`src/rtl/spi_master16_pkg.sv`:
```
// Shared constants and state encoding for the 16-bit SPI master.
// SCLK is the MSB of a free-running divider, so the sample/shift points are divider values.
package spi_pkg;

  localparam int               DIV_W    = 5;
  localparam logic [DIV_W-1:0] FRONT_LD = 5'b10111;
  localparam logic [DIV_W-1:0] SMPL_PT  = 5'b01111;
  localparam logic [DIV_W-1:0] SHFT_PT  = 5'b11111;

  typedef enum logic [1:0] {
    IDLE  = 2'd0,
    FRONT = 2'd1,
    SHIFT = 2'd2,
    BACK  = 2'd3
  } spi_state_e;

endpackage

```
`src/rtl/spi_master16_if.sv`:
```
// Host handshake plus SPI pins of the A/D link, bundled for the master and its environment.
interface spi_master16_if;

  logic        wrt;
  logic [15:0] cmd;
  logic        done;
  logic [15:0] rd_data;
  logic        SS_n;
  logic        SCLK;
  logic        MOSI;
  logic        MISO;

  // master: the SPI master block itself
  modport master (
    input  wrt, cmd, MISO,
    output done, rd_data, SS_n, SCLK, MOSI
  );

  // slave: control logic and the off-chip converter around it
  modport slave (
    output wrt, cmd, MISO,
    input  done, rd_data, SS_n, SCLK, MOSI
  );

endinterface

```
`src/rtl/spi_master16.sv`:
```
// 16-bit full-duplex SPI master (SCLK idles high, MISO sampled on SCLK rise).
// One wrt pulse runs a frame of 16 SCLK cycles; done stays set until the next wrt.
module spi_master16
  import spi_pkg::*;
(
    input logic            clk,
    input logic            rst_n,
    spi_master16_if.master bus
);

    spi_state_e       r_state;
    logic [DIV_W-1:0] r_sclk_div;
    logic [15:0]      r_shft;
    logic             r_smpl;
    logic [3:0]       r_bcnt;
    logic             r_ss_n;
    logic             r_done;

    assign bus.SCLK    = r_sclk_div[DIV_W-1];
    assign bus.MOSI    = r_shft[15];
    assign bus.SS_n    = r_ss_n;
    assign bus.done    = r_done;
    assign bus.rd_data = r_shft;

    always_ff @(posedge clk or negedge rst_n) begin
        if (!rst_n) begin
            r_state    <= IDLE;
            r_sclk_div <= FRONT_LD;
            r_shft     <= 16'h0000;
            r_smpl     <= 1'b0;
            r_bcnt     <= 4'd0;
            r_ss_n     <= 1'b1;
            r_done     <= 1'b0;
        end else begin
            case (r_state)
                IDLE: begin
                    r_sclk_div <= FRONT_LD;
                    if (bus.wrt) begin
                        r_shft  <= bus.cmd;
                        r_ss_n  <= 1'b0;
                        r_done  <= 1'b0;
                        r_bcnt  <= 4'd0;
                        r_state <= FRONT;
                    end
                end
                FRONT: begin
                    r_sclk_div <= r_sclk_div + 1'b1;
                    if (r_sclk_div == SHFT_PT)
                        r_state <= SHIFT;
                end
                SHIFT: begin
                    r_sclk_div <= r_sclk_div + 1'b1;
                    if (r_sclk_div == SMPL_PT)
                        r_smpl <= bus.MISO;
                    if (r_sclk_div == SHFT_PT) begin
                        r_shft <= {r_shft[14:0], r_smpl};
                        r_bcnt <= r_bcnt + 4'd1;
                        // Last bit: park SCLK high so no 17th falling edge appears
                        if (r_bcnt == 4'd15) begin
                            r_sclk_div <= FRONT_LD;
                            r_ss_n     <= 1'b1;
                            r_state    <= BACK;
                        end
                    end
                end
                BACK: begin
                    r_sclk_div <= FRONT_LD;
                    r_done     <= 1'b1;
                    r_state    <= IDLE;
                end
                default: r_state <= IDLE;
            endcase
        end
    end

endmodule

```
`src/flat_wrapper.sv`:
```
// flat-port wrapper written by rule: the top's interface ports become plain ports
module spi_master16_flat import spi_pkg::*;
  (clk, rst_n, bus_wrt, bus_cmd, bus_MISO, bus_done, bus_rd_data, bus_SS_n, bus_SCLK, bus_MOSI);
  spi_master16_if bus_i ();
  input logic clk;
  input logic rst_n;
  input wire logic [$bits(bus_i.wrt)-1:0] bus_wrt;
  input wire logic [$bits(bus_i.cmd)-1:0] bus_cmd;
  input wire logic [$bits(bus_i.MISO)-1:0] bus_MISO;
  output wire logic [$bits(bus_i.done)-1:0] bus_done;
  output wire logic [$bits(bus_i.rd_data)-1:0] bus_rd_data;
  output wire logic [$bits(bus_i.SS_n)-1:0] bus_SS_n;
  output wire logic [$bits(bus_i.SCLK)-1:0] bus_SCLK;
  output wire logic [$bits(bus_i.MOSI)-1:0] bus_MOSI;
  assign bus_i.wrt = bus_wrt;
  assign bus_i.cmd = bus_cmd;
  assign bus_i.MISO = bus_MISO;
  assign bus_done = bus_i.done;
  assign bus_rd_data = bus_i.rd_data;
  assign bus_SS_n = bus_i.SS_n;
  assign bus_SCLK = bus_i.SCLK;
  assign bus_MOSI = bus_i.MOSI;
  spi_master16 u_core (.clk(clk), .rst_n(rst_n), .bus(bus_i));
endmodule
```
`config.mk`:
```
export PLATFORM = ihp-sg13g2
export DESIGN_NAME = spi_master16_flat
export DESIGN_NICKNAME = d
export VERILOG_FILES = /design/src/rtl/spi_master16_pkg.sv /design/src/rtl/spi_master16_if.sv /design/src/rtl/spi_master16.sv /design/src/flat_wrapper.sv
export SDC_FILE = /design/constraint.sdc
export NUM_CORES = 1
export LEC_CHECK = 0
export BUFFER_PORTS_ARGS = -buffer_cell sg13g2_buf_1
export CAP_MARGIN = 20
export CORE_ASPECT_RATIO = 2
export CORE_MARGIN = 20
export CORE_UTILIZATION = 30
export CTS_BUF_LIST = sg13g2_buf_4
export CTS_CLUSTER_DIAMETER = 150
export CTS_CLUSTER_SIZE = 6
export DETAILED_ROUTE_END_ITERATION = 12
export HOLD_SLACK_MARGIN = 0.02
export PLACE_DENSITY = 0.62
export SLEW_MARGIN = 20
export SYNTH_ARGS = -nofsm -noshare
export SYNTH_HDL_FRONTEND = slang
export SYNTH_SLANG_ARGS = --single-unit
```
`constraint.sdc`:
```
create_clock -name clk -period 1.1 [get_ports clk]
set_clock_uncertainty 0.1 [all_clocks]
set_input_delay 0.11 -clock clk [delete_from_list [all_inputs] [get_ports clk]]
set_output_delay 0.11 -clock clk [all_outputs]
set_load 0.02 [all_outputs]
```
==> summary.md, run 1 <==
| Metric | Value |
|---|---|
| Cell taking the most area after synthesis | dfrbpq_1 |
| Max Fclk | 912 MHz |
| N_taps | 0 |
| DRT Metal2 WL | 3320 µm |
| Top FF cell, synth | dfrbpq_1 |
| Worst reg2reg path startpoint | u_core.r_sclk_div[2] |
| Final HPWL DP | 4190 µm |
| Sequential area share after synthesis | 0.581 |
| PwrDens | 605 mW/mm² |
| CTS tree | done |
| Largest net degree at the start of global routing | 9 |
| Synth Area per Inst | 17.9 µm² |
| TritonCTS buffer count | 9 |
| Synth warnings | 1 |
| CTS HTree Levels | 3 |
| Syn-to-layout area delta | 39.5% |
| Die area | 0.0178 mm² |
| Compound-Gate Fraction of Synth Area | 0.151 |
| Total Power | 2.13 mW |
| Initial antenna violation count | 0 |
| WL final | 5390 µm |
| Setup_tns | 0 ns |
| Fin cells | 232 |
| Total GRT Usage | 0.0471 |
| Rows | 33 |
| Crit path time final | 1.10 ns |
| CP Depth | 5 |
| Clock Sinks | 30 |
| DR WL Metal4 | 154 µm |
| Dpl cells | 200 |
| Kind of critical path | flop to flop |
| Top sig layer | Metal4 |
| Die Y | 170 µm |
| Xor and xnor area share after synthesis | 0.0115 |
| WP data arrival | 1.08 ns |
| Starting Density | 0.315 |
| Hold path start | bus_wrt |
| WHS Path Cells | 4 |
| Vias | 1281 |
| Synthesized flop and latch total | 30 |
| Crit-path max FO | 8 |
| Pre-antenna DRT Iters | 4 |
| Skew-Pair Late Insertion Delay | 0.21 ns |
| Max VDD drop | 3.77 mV |
| Status | finished clean |
| Fin area | 0.00353 mm² |
| Port buffer count | 39 |
| R2r worst-path depth | 5 |
| Max-fanout violation count | 0 |
| Antenna Nets Post-Route | 0 |
| Clock root cell | buf_4 |
| CP Launch Type | flop |
| Netlist Area Pre-Place | 0.00253 mm² |
| Ranking of synthesized cells by area | dfrbpq_1 (58%), a221oi_1 (9.2%), nor2_1 (6.9%) |
| HP Class | primary input to flop |
| Syn nets | 161 |
| Overflow left after global routing | 0 |
| Mux contribution to synthesized area | 0.0144 |
| Largest family of logic cells by synthesized area | simple AND/OR/NAND/NOR gates |
| Synth top area share | 0.581 |
| First-pass GRT wire length | 8680 µm |
| WHS Endpoint | u_core.bus.done |
| Reg clk slew, reported paths | 0.04 ns |
| Placement Cell Area | 0.00302 mm² |
| Part of the cycle the worst path needs | 0.997 |
| Rel. slew slack | 0.914 |
| Max stage delay cell, worst path | dfrbpq_2 |
| GP Congestion | 0.537 |
| Post-route DRC | 0 |
| Metal3 wire length | 1920 µm |
| Fin util | 0.439 |
| Die X | 105 µm |
| Final net count | 252 |
| Post-synthesis simple-gate area fraction | 0.174 |
| Antenna diodes | 0 |
| Max Root-Sink Buffers | 2 |
| Cell family with most CP delay | simple AND/OR/NAND/NOR gates |
| Final slew viol count | 0 |
| Yosys cell types | 26 |
| Worst flop-to-flop path endpoint | u_core.bus.rd_data[5] |
| DRT iter0 DRCs | 79 |
| Worst path bufs/invs | 2 |
| Cell leakage power | 302 nW |
| CP Data Required Time | 1.09 ns |
| Via-to-Cell Ratio | 5.52 |
| Capturing element type of the critical path | flop |
| Worst slew pin tran | 0.217 ns |
| Core ar. | 0.00802 mm² |
| Final hold vios | 0 |
| Max incr delay on CP | 0.19 ns |
| RSZ-0062 raised after global routing | true |
| Max_cap viols | 0 |
| I/O pin count | 40 |
| Share of post-route cells with drive strength above 1 | 0.125 |
| Vias in the first global route | 1315 |
| Final number of setup-violating endpoints | 0 |
| Crit-path cells | or3_1 > nor4_2 > buf_2 > buf_4 > a221oi_1 |
| Drt wl/cell | 23.2 µm |
| Reg2Reg Setup Slack | 0.004 ns |
| Post-Synthesis Cells | 141 |
cell usage after synthesis (all sizes together) (2+ instances only):
cell type  count
dfrbpq        30
nor2          25
inv           20
a221oi        16
a21oi          6
buf            6
o21ai          5
a21o           4
nand2          4
nand2b         3
nand3          3
nor2b          3
mux2           2
nand3b         2
nor3           2
nor4           2
or2            2
or3            2
sequential cells by signal (all words and copies together), names as in the netlist:
signal / count
u_core.r_smpl: 1
u_core.r_state: 2
u_core.bus.SS_n: 1
u_core.bus.rd_data: 16
u_core.r_sclk_div: 5
u_core.r_bcnt: 4
u_core.bus.done: 1
layout by cell type (no fill, tap or decap), drive strengths merged:
cell         Yosys  layout
nor2b            3       3
mux2             2       2
o21ai            5       5
a221oi          16      16
nor3             2       2
nand4            1       1
nand3            3       3
a21o             4       4
and4             1       1
dfrbpq          30      30
nor4             2       2
nand3b           2       2
xnor2            1       1
dlygate4sd3      0      17
or3              2       2
nand2b           3       3
nor2            25      25
xor2             1       1
nand2            4       4
or2              2       2
buf              6      78
a21oi            6       6
inv             20      22
timing repair:
item	4_1_cts	5_1_grt
endpoints found under the setup margin	13	25
pin swaps	0	3
setup buffers	1	3
gates resized for setup	1	10
hold buffers	17	0
endpoints found under the hold margin	17	0
per-stage QoR:
| stage | hold slack [ns] | setup slack, ns |
|---|---|---|
| after floorplan | 0.106 | 0.0241 |
| after global placement | 0.177 | -0.00550 |
| after detailed placement | 0.183 | -0.0362 |
| after CTS | 0.0790 | 0.00477 |
| after global routing | 0.0949 | -0.0751 |
| final | 0.0887 | 0.00380 |
final cells by class:
type                            instances  area, µm²
Fill cell                             491       4500
Inverter                               20        109
Clock buffer                            9        131
Timing Repair Buffer                   86        887
Sequential cell                        30       1480
Clock inverter                          2       10.9
Multi-Input combinational cell         85        913
power breakdown:
group / switching (mW) / internal (mW)
clock network: 0.251 / 0.304
logic: 0.0652 / 0.0748
registers: 0.00957 / 1.43
total: 0.325 / 1.81
how the worst max path moves through the flow:
stage | start | to
after floorplan | u_core.r_sclk_div[1] | u_core.r_bcnt[0]
after CTS | u_core.r_state[1] | u_core.bus.rd_data[14]
final | u_core.r_sclk_div[2] | u_core.bus.rd_data[5]
after global routing | u_core.r_sclk_div[2] | u_core.bus.rd_data[14]
after global placement | u_core.r_sclk_div[2] | u_core.bus.rd_data[15]
after detailed placement | u_core.r_sclk_div[2] | u_core.bus.rd_data[14]
worst reg2reg max path, delay by kind of cell (launching register included):
kind	cells	stage delay, ns
buffers and inverters	2	0.28
DFF	1	0.19
and+or+nand+nor	2	0.33
AOI/OAI and AO/OA	1	0.09
per-layer routing:
| metal | up-vias | track usage |
|---|---|---|
| Metal1 | 705 | - |
| Metal2 | 554 | 0.143 |
| Metal3 | 22 | 0.0571 |
| Metal4 | 0 | 0 |
| Metal5 | - | 0 |
cell families after synthesis:
group	Yosys count
xor gates and xnor gates	2
and+or+nand+nor	50
DFF	30
muxes	2
buffers and inverters	26
AOI/OAI and AO/OA	31
(Power assumes the default switching activity.)
==> inputs of run 2 (changes only) <==
- HOLD_SLACK_MARGIN: 0.02 -> default
- SETUP_SLACK_MARGIN: default -> 0.4
==> run 2 against run 1 <==
  * The flow now finishes with violations (setup timing)
  * Fmax decreased by 2.1%
  * Core utilization increased by 5.5 points
  * First-iteration DRC count unchanged
  * Clock-buffer cell count unchanged
  * Global-route usage increased by 0.49 points
  * Clock power increased by 7.6%
  * Sequential cell count unchanged
  * Non-clock buffer count increased by 14
  * Sequential share of layout area decreased by 3.8 points
  * Critical path type unchanged
  * Largest cell class unchanged
==> summary.md, run 2 (same netlist as run 1, synthesis figures left out) <==
| Metric | Value |
|---|---|
| HP Class | primary input to flop (unchanged) |
| DRT Metal2 WL | 3570 µm (was 3320 µm) |
| Net Sw Frac | 0.166 (was 0.153) |
| Placement Cell Area | 0.00298 mm² (was 0.00302 mm²) |
| Total GRT Usage | 0.0520 (was 0.0471) |
| Crit-path max FO | 6 (was 8) |
| Setup_tns | -0.0280 ns (was 0 ns) |
| Final HPWL DP | 4280 µm (was 4190 µm) |
| Reg clk slew, reported paths | 0.04 ns (about the same) |
| Capturing element type of the critical path | flop (unchanged) |
| Crit path time final | 1.12 ns (was 1.10 ns) |
| WL final | 6260 µm (was 5390 µm) |
| Reg area | 0.00151 mm² (was 0.00148 mm²) |
| Max VDD drop | 6.09 mV (was 3.77 mV) |
| Vias | 1388 (was 1281) |
| Via-to-Cell Ratio | 5.55 (was 5.52) |
| WP data arrival | 1.12 ns (was 1.08 ns) |
| Core ar. | 0.00802 mm² (unchanged) |
| Status | finished, violations left (was finished clean) |
| Fin cells | 250 (was 232) |
| Rel. slew slack | 0.886 (was 0.914) |
| Part of the cycle the worst path needs | 1.02 (was 0.997) |
| GP Congestion | 0.523 (was 0.537) |
| Syn-to-layout area delta | 57.1% (was 39.5%) |
| Final hold vios | 0 (unchanged) |
| Max stage delay cell, worst path | dfrbpq_2 (unchanged) |
| Register share of total power | 0.648 (was 0.674) |
| Vias in the first global route | 1521 (was 1315) |
| Cell leakage power | 288 nW (was 302 nW) |
| First-pass GRT wire length | 9800 µm (was 8680 µm) |
| Violated checks | setup timing |
| DRT iter0 DRCs | 79 (unchanged) |
| Fin worst setup slack | -0.0200 ns (was 0.00380 ns) |
| Skew-Pair Late Insertion Delay | 0.22 ns (was 0.21 ns) |
| Worst slew pin tran | 0.287 ns (was 0.217 ns) |
| Final net count | 266 (was 252) |
| Starting Density | 0.315 (unchanged) |
| Crit-path cells | or3_1 > nor4_2 > buf_2 > nor2b_2 > mux2_1 (was or3_1 > nor4_2 > buf_2 > buf_4 > a221oi_1) |
| Fin area | 0.00397 mm² (was 0.00353 mm²) |
| Int Pwr | 1.88 mW (was 1.81 mW) |
| Final number of setup-violating endpoints | 2 (was 0) |
| Clock root cell | buf_4 (unchanged) |
| Pre-antenna DRT Iters | 4 (unchanged) |
| TritonCTS buffer count | 9 (unchanged) |
| Max incr delay on CP | 0.19 ns (about the same) |
| CTS tree | done (unchanged) |
| Combinational power share | 0.086 (was 0.066) |
| P_sw | 0.373 mW (was 0.325 mW) |
| Fillers | 457 (was 491) |
| Clk pwr share | 0.265 (was 0.260) |
| Clock Sinks | 30 (unchanged) |
| Top sig layer | Metal4 (unchanged) |
| Commonest non-fill, non-tap cells in the layout | buf_1 (57), nor2_1 (24), inv_1 (24) (was buf_1 (58), dfrbpq_1 (27), nor2_1 (24)) |
| Fin util | 0.495 (was 0.439) |
| Port buffer count | 39 (unchanged) |
| Initial antenna violation count | 0 (unchanged) |
| Die area | 0.0178 mm² (unchanged) |
| Max-fanout violation count | 0 (unchanged) |
| Die X | 105 µm (unchanged) |
| PwrDens | 566 mW/mm² (was 605 mW/mm²) |
| Max_cap viols | 0 (unchanged) |
| Antenna diodes | 0 (unchanged) |
| Post-route DRC | 0 (unchanged) |
| RSZ-0062 raised after global routing | true (unchanged) |
| Kind of critical path | flop to flop (unchanged) |
| CTS HTree Levels | 3 (unchanged) |
| Metal3 wire length | 2590 µm (was 1920 µm) |
| N_taps | 0 (unchanged) |
| DR WL Metal4 | 103 µm (was 154 µm) |
| CP Data Required Time | 1.10 ns (was 1.09 ns) |
| Total Power | 2.25 mW (was 2.13 mW) |
| Die Y | 170 µm (unchanged) |
| Max reg flops | 16 (unchanged) |
| Rows | 33 (unchanged) |
| Max Fclk | 893 MHz (was 912 MHz) |
| Largest net degree at the start of global routing | 9 (unchanged) |
| Max Root-Sink Buffers | 2 (unchanged) |
| Commonest non-fill, non-tap cell in the layout | buf_1 (unchanged) |
| I/O pin count | 40 (unchanged) |
| Antenna Nets Post-Route | 0 (unchanged) |
| Overflow left after global routing | 0 (unchanged) |
| CP Launch Type | flop (unchanged) |
| Multi-input logic area | 927 µm² (was 913 µm²) |
| Share of post-route cells with drive strength above 1 | 0.280 (was 0.125) |
| Dpl cells | 201 (was 200) |
| Drt wl/cell | 25.0 µm (was 23.2 µm) |
| Final slew viol count | 0 (unchanged) |
run 2: through the flow:
| stage | setup WS (ns) | hold slack, ns |
|---|---|---|
| global placement | 0.0282 | 0.178 |
| CTS | 0.0191 | 0.00156 |
| finish | -0.0200 | 0.0107 |
| floorplan | 0.0401 | 0.106 |
| detailed placement | 0.0204 | 0.177 |
| global route | -0.0853 | 0.0152 |
run 2: worst max-delay path, delay by kind of cell, from the launching register on:
family	cells	cell delay [ns]
and+or+nand+nor	3	0.45
muxes	1	0.10
DFF	1	0.19
buffers and inverters	1	0.16
run 2: repair_timing:
action                                 CTS  global route
resized for setup                       66             9
pin swaps                                4             4
endpoints found under the hold margin   15             0
setup endpoints to repair               49            50
hold buffers                            15             0
setup buffers                           17             2
run 2: layout make-up:
type | instances | share of cell area
inverter | 20 | 0.0293
clock inverter | 6 | 0.00823
timing repair buffer | 100 | 0.315
clock buffer | 9 | 0.0329
multi-input combinational | 85 | 0.234
sequential | 30 | 0.381
run 2: worst paths after layout:
kind,start,to,slack (ns),cells after the start
worst max register to register,u_core.r_sclk_div[1],u_core.r_bcnt[2],-0.02,5
min in group asynchronous,rst_n,u_core.bus.done,0.06,1
worst min-delay path,bus_cmd[9],u_core.bus.rd_data[9],0.01,3
max in group asynchronous,rst_n,u_core.bus.rd_data[6],0.55,2
worst max-delay path,u_core.r_sclk_div[1],u_core.r_bcnt[2],-0.02,5
worst min register to register,u_core.r_state[0],u_core.bus.done,0.21,2
run 2: routing by layer:
metal / global-route usage / vias to the layer above
Metal5: 0 / -
Metal4: 0 / 0
Metal3: 0.0721 / 21
Metal2: 0.145 / 638
Metal1: - / 729
run 2: power by group through the flow:
stage | registers [mW] | logic, mW | clock network [mW]
2_1_floorplan | 1.47 | 0.0234 | 0
3_3_place_gp | 1.45 | 0.0990 | 0
3_5_place_dp | 1.45 | 0.0989 | 0
4_1_cts | 1.45 | 0.191 | 0.613
5_1_grt | 1.46 | 0.207 | 0.679
6_report | 1.46 | 0.194 | 0.597
==> inputs of run 3 (changes only) <==
- CORE_ASPECT_RATIO: 2 -> default
- CORE_MARGIN: 20 -> 35
- CORE_UTILIZATION: 30 -> 49
- PLACE_DENSITY: 0.62 -> 0.89
==> run 3 against run 2 <==
  * The flow still finishes with violations (setup timing)
  * Design area increased by 4.4%
  * Clock-buffer cell count unchanged
  * Combinational power increased by 7%
  * Fmax decreased by 9.9%
  * Die area increased by 13%
  * Hold slack improved by 0.0011 ns
  * Power increased by 1.4%
  * Critical endpoint is now u_core.bus.rd_data[2]
  * Wire length increased by 26%
  * Clock power increased by 3%
  * Sequential power about the same
  * Sequential cell count unchanged
==> summary.md, run 3 (same netlist as run 1, synthesis figures left out) <==
| Metric | Value |
|---|---|
| Crit-path cells | or3_1 > nor4_2 > nor2_2 > buf_8 > a221oi_1 (was or3_1 > nor4_2 > buf_2 > nor2b_2 > mux2_1) |
| Initial antenna violation count | 0 (unchanged) |
| PwrDens | 550 mW/mm² (was 566 mW/mm²) |
| Part of the cycle the worst path needs | 1.13 (was 1.02) |
| Die Y | 142 µm (was 170 µm) |
| Share of post-route cells with drive strength above 1 | 0.324 (was 0.280) |
| CP Depth | 5 (unchanged) |
| Final slew viol count | 0 (unchanged) |
| Cell leakage power | 93.0 nW (was 288 nW) |
| Fin worst setup slack | -0.143 ns (was -0.0200 ns) |
| Antenna diodes | 0 (unchanged) |
| DR WL Metal4 | 581 µm (was 103 µm) |
| WHS Endpoint | u_core.bus.rd_data[9] (unchanged) |
| Status | finished, violations left (unchanged) |
| Drt wl/cell | 30.5 µm (was 25.0 µm) |
| Worst reg2reg path startpoint | u_core.r_sclk_div[2] (was u_core.r_sclk_div[1]) |
| Commonest non-fill, non-tap cell in the layout | buf_1 (unchanged) |
| Hold path start | bus_cmd[9] (unchanged) |
| N_taps | 0 (unchanged) |
| Pre-antenna DRT Iters | 4 (unchanged) |
| Core ar. | 0.00487 mm² (was 0.00802 mm²) |
| Max-fanout violation count | 0 (unchanged) |
| Starting Density | 0.519 (was 0.315) |
| Max Root-Sink Buffers | 2 (unchanged) |
| Max_cap viols | 0 (unchanged) |
| Antenna Nets Post-Route | 0 (unchanged) |
| HP Class | primary input to flop (unchanged) |
| CP Data Required Time | 1.05 ns (was 1.10 ns) |
| DRT iter0 DRCs | 158 (was 79) |
| Total GRT Usage | 0.0509 (was 0.0520) |
| WHS Path Cells | 3 (unchanged) |
| Kind of critical path | flop to flop (unchanged) |
| Crit path time final | 1.24 ns (was 1.12 ns) |
| Clock root cell | buf_4 (unchanged) |
| Post-route DRC | 0 (unchanged) |
| Reg2Reg Setup Slack | -0.14 ns (was -0.02 ns) |
| GP Congestion | 0.536 (was 0.523) |
| Largest net degree at the start of global routing | 9 (unchanged) |
| Max Fclk | 804 MHz (was 893 MHz) |
| CTS tree | done (unchanged) |
| Max incr delay on CP | 0.19 ns (about the same) |
| WL final | 7890 µm (was 6260 µm) |
| Metal3 wire length | 3190 µm (was 2590 µm) |
| Violated checks | setup timing (unchanged) |
| Setup_tns | -1.57 ns (was -0.0280 ns) |
| WP data arrival | 1.20 ns (was 1.12 ns) |
| Vias | 1550 (was 1388) |
| Rel. slew slack | 0.911 (was 0.886) |
| Max reg flops | 16 (unchanged) |
| Reg clk slew, reported paths | 0.04 ns (about the same) |
| Final hold vios | 0 (unchanged) |
| Fin cells | 259 (was 250) |
| Commonest non-fill, non-tap cells in the layout | buf_1 (56), buf_8 (28), dfrbpq_2 (25) (was buf_1 (57), nor2_1 (24), inv_1 (24)) |
| Skew-Pair Late Insertion Delay | 0.23 ns (was 0.22 ns) |
| TritonCTS buffer count | 9 (unchanged) |
| Fin util | 0.852 (was 0.495) |
| Max VDD drop | 3.26 mV (was 6.09 mV) |
| Dpl cells | 198 (was 201) |
| Syn-to-layout area delta | 64.0% (was 57.1%) |
| Port buffer count | 39 (unchanged) |
| Die area | 0.0201 mm² (was 0.0178 mm²) |
| Fillers | 144 (was 457) |
| Worst path bufs/invs | 1 (unchanged) |
| Final number of setup-violating endpoints | 24 (was 2) |
| First-pass GRT wire length | 11000 µm (was 9800 µm) |
| DRT Metal2 WL | 4120 µm (was 3570 µm) |
| Clock Sinks | 30 (unchanged) |
| Vias in the first global route | 1507 (was 1521) |
| Max stage delay cell, worst path | dfrbpq_2 (unchanged) |
| CTS HTree Levels | 3 (unchanged) |
| Fin area | 0.00415 mm² (was 0.00397 mm²) |
| CP Launch Type | flop (unchanged) |
| I/O pin count | 40 (unchanged) |
| Final net count | 275 (was 266) |
| Overflow left after global routing | 0 (unchanged) |
| RSZ-0062 raised after global routing | true (unchanged) |
| Hold Slack | 0.0118 ns (was 0.0107 ns) |
| Crit-path max FO | 6 (unchanged) |
| Cell family with most CP delay | simple AND/OR/NAND/NOR gates (unchanged) |
| Capturing element type of the critical path | flop (unchanged) |
| Final HPWL DP | 4670 µm (was 4280 µm) |
| Via-to-Cell Ratio | 5.98 (was 5.55) |
| R2r worst-path depth | 5 (unchanged) |
| Die X | 142 µm (was 105 µm) |
| Worst flop-to-flop path endpoint | u_core.bus.rd_data[2] (was u_core.r_bcnt[2]) |
| Rows | 18 (was 33) |
| Placement Cell Area | 0.00297 mm² (was 0.00298 mm²) |
| Worst slew pin tran | 0.224 ns (was 0.287 ns) |
## run 3: cell types whose count changed in the layout (fill, tap and decap cells not counted)
cell           delta
nor3_1            -1
nor2_1            -1
buf_1             -1
dlygate4sd3_1     +1
nor2b_2           +1
dfrbpq_2          +2
dfrbpq_1          -2
nor2b_1           -1
nor2_2            +1
buf_4             -1
buf_2             +5
nor3_2            +1
buf_8             +5
## run 3: timing repair
item | 4_1_cts | 5_1_grt
pin swaps | 15 | 14
resized for setup | 82 | 15
setup buffers | 20 | 10
hold buffers | 16 | 0
hold endpoints to repair | 17 | 0
endpoints found under the setup margin | 50 | 50
## run 3: metrics by stage
step	worst slack, ns	total power, mW
after floorplan	0.0401	1.49
after global placement	-0.0106	1.55
after detailed placement	-0.0675	1.56
after CTS	0.0110	2.26
after global routing	-0.176	2.34
final	-0.143	2.28
## run 3: power breakdown
part / total (mW) / switching (mW) / internal, mW
Sequential: 1.46 / 0.0183 / 1.44
Combinational: 0.208 / 0.0817 / 0.126
Clock: 0.612 / 0.297 / 0.315
## run 3: final cells by class
class	instances	area [µm²]	area share
multi-input combinational	85	942	0.227
clock buffer	9	131	0.0315
sequential	30	1520	0.365
clock inverter	6	32.7	0.00788
timing repair buffer	109	1410	0.340
inverter	20	116	0.0280
## run 3: worst min-delay path, delay by kind of cell
| kind | cells | cell delay [ns] |
|---|---|---|
| buf+inv | 1 | 0.06 |
| simple gates | 1 | 0.07 |
| compound gates | 1 | 0.05 |
## run 3: routing by layer
| metal | GRT usage | share of wire |
|---|---|---|
| Metal4 | 0.00157 | 0.074 |
| Metal3 | 0.0752 | 0.40 |
| Metal2 | 0.133 | 0.52 |
| Metal5 | 0 | 0 |
## run 3: worst max path at each step
stage / from / end / slack, ns
4_1_cts: u_core.r_sclk_div[2] / u_core.bus.rd_data[8] / 0.01
2_1_floorplan: u_core.r_sclk_div[1] / u_core.r_bcnt[2] / 0.04
6_report: u_core.r_sclk_div[2] / u_core.bus.rd_data[2] / -0.14
3_5_place_dp: u_core.r_sclk_div[2] / u_core.bus.rd_data[8] / -0.07
5_1_grt: u_core.r_sclk_div[2] / u_core.bus.rd_data[2] / -0.18
3_3_place_gp: u_core.r_sclk_div[1] / u_core.bus.rd_data[13] / -0.01
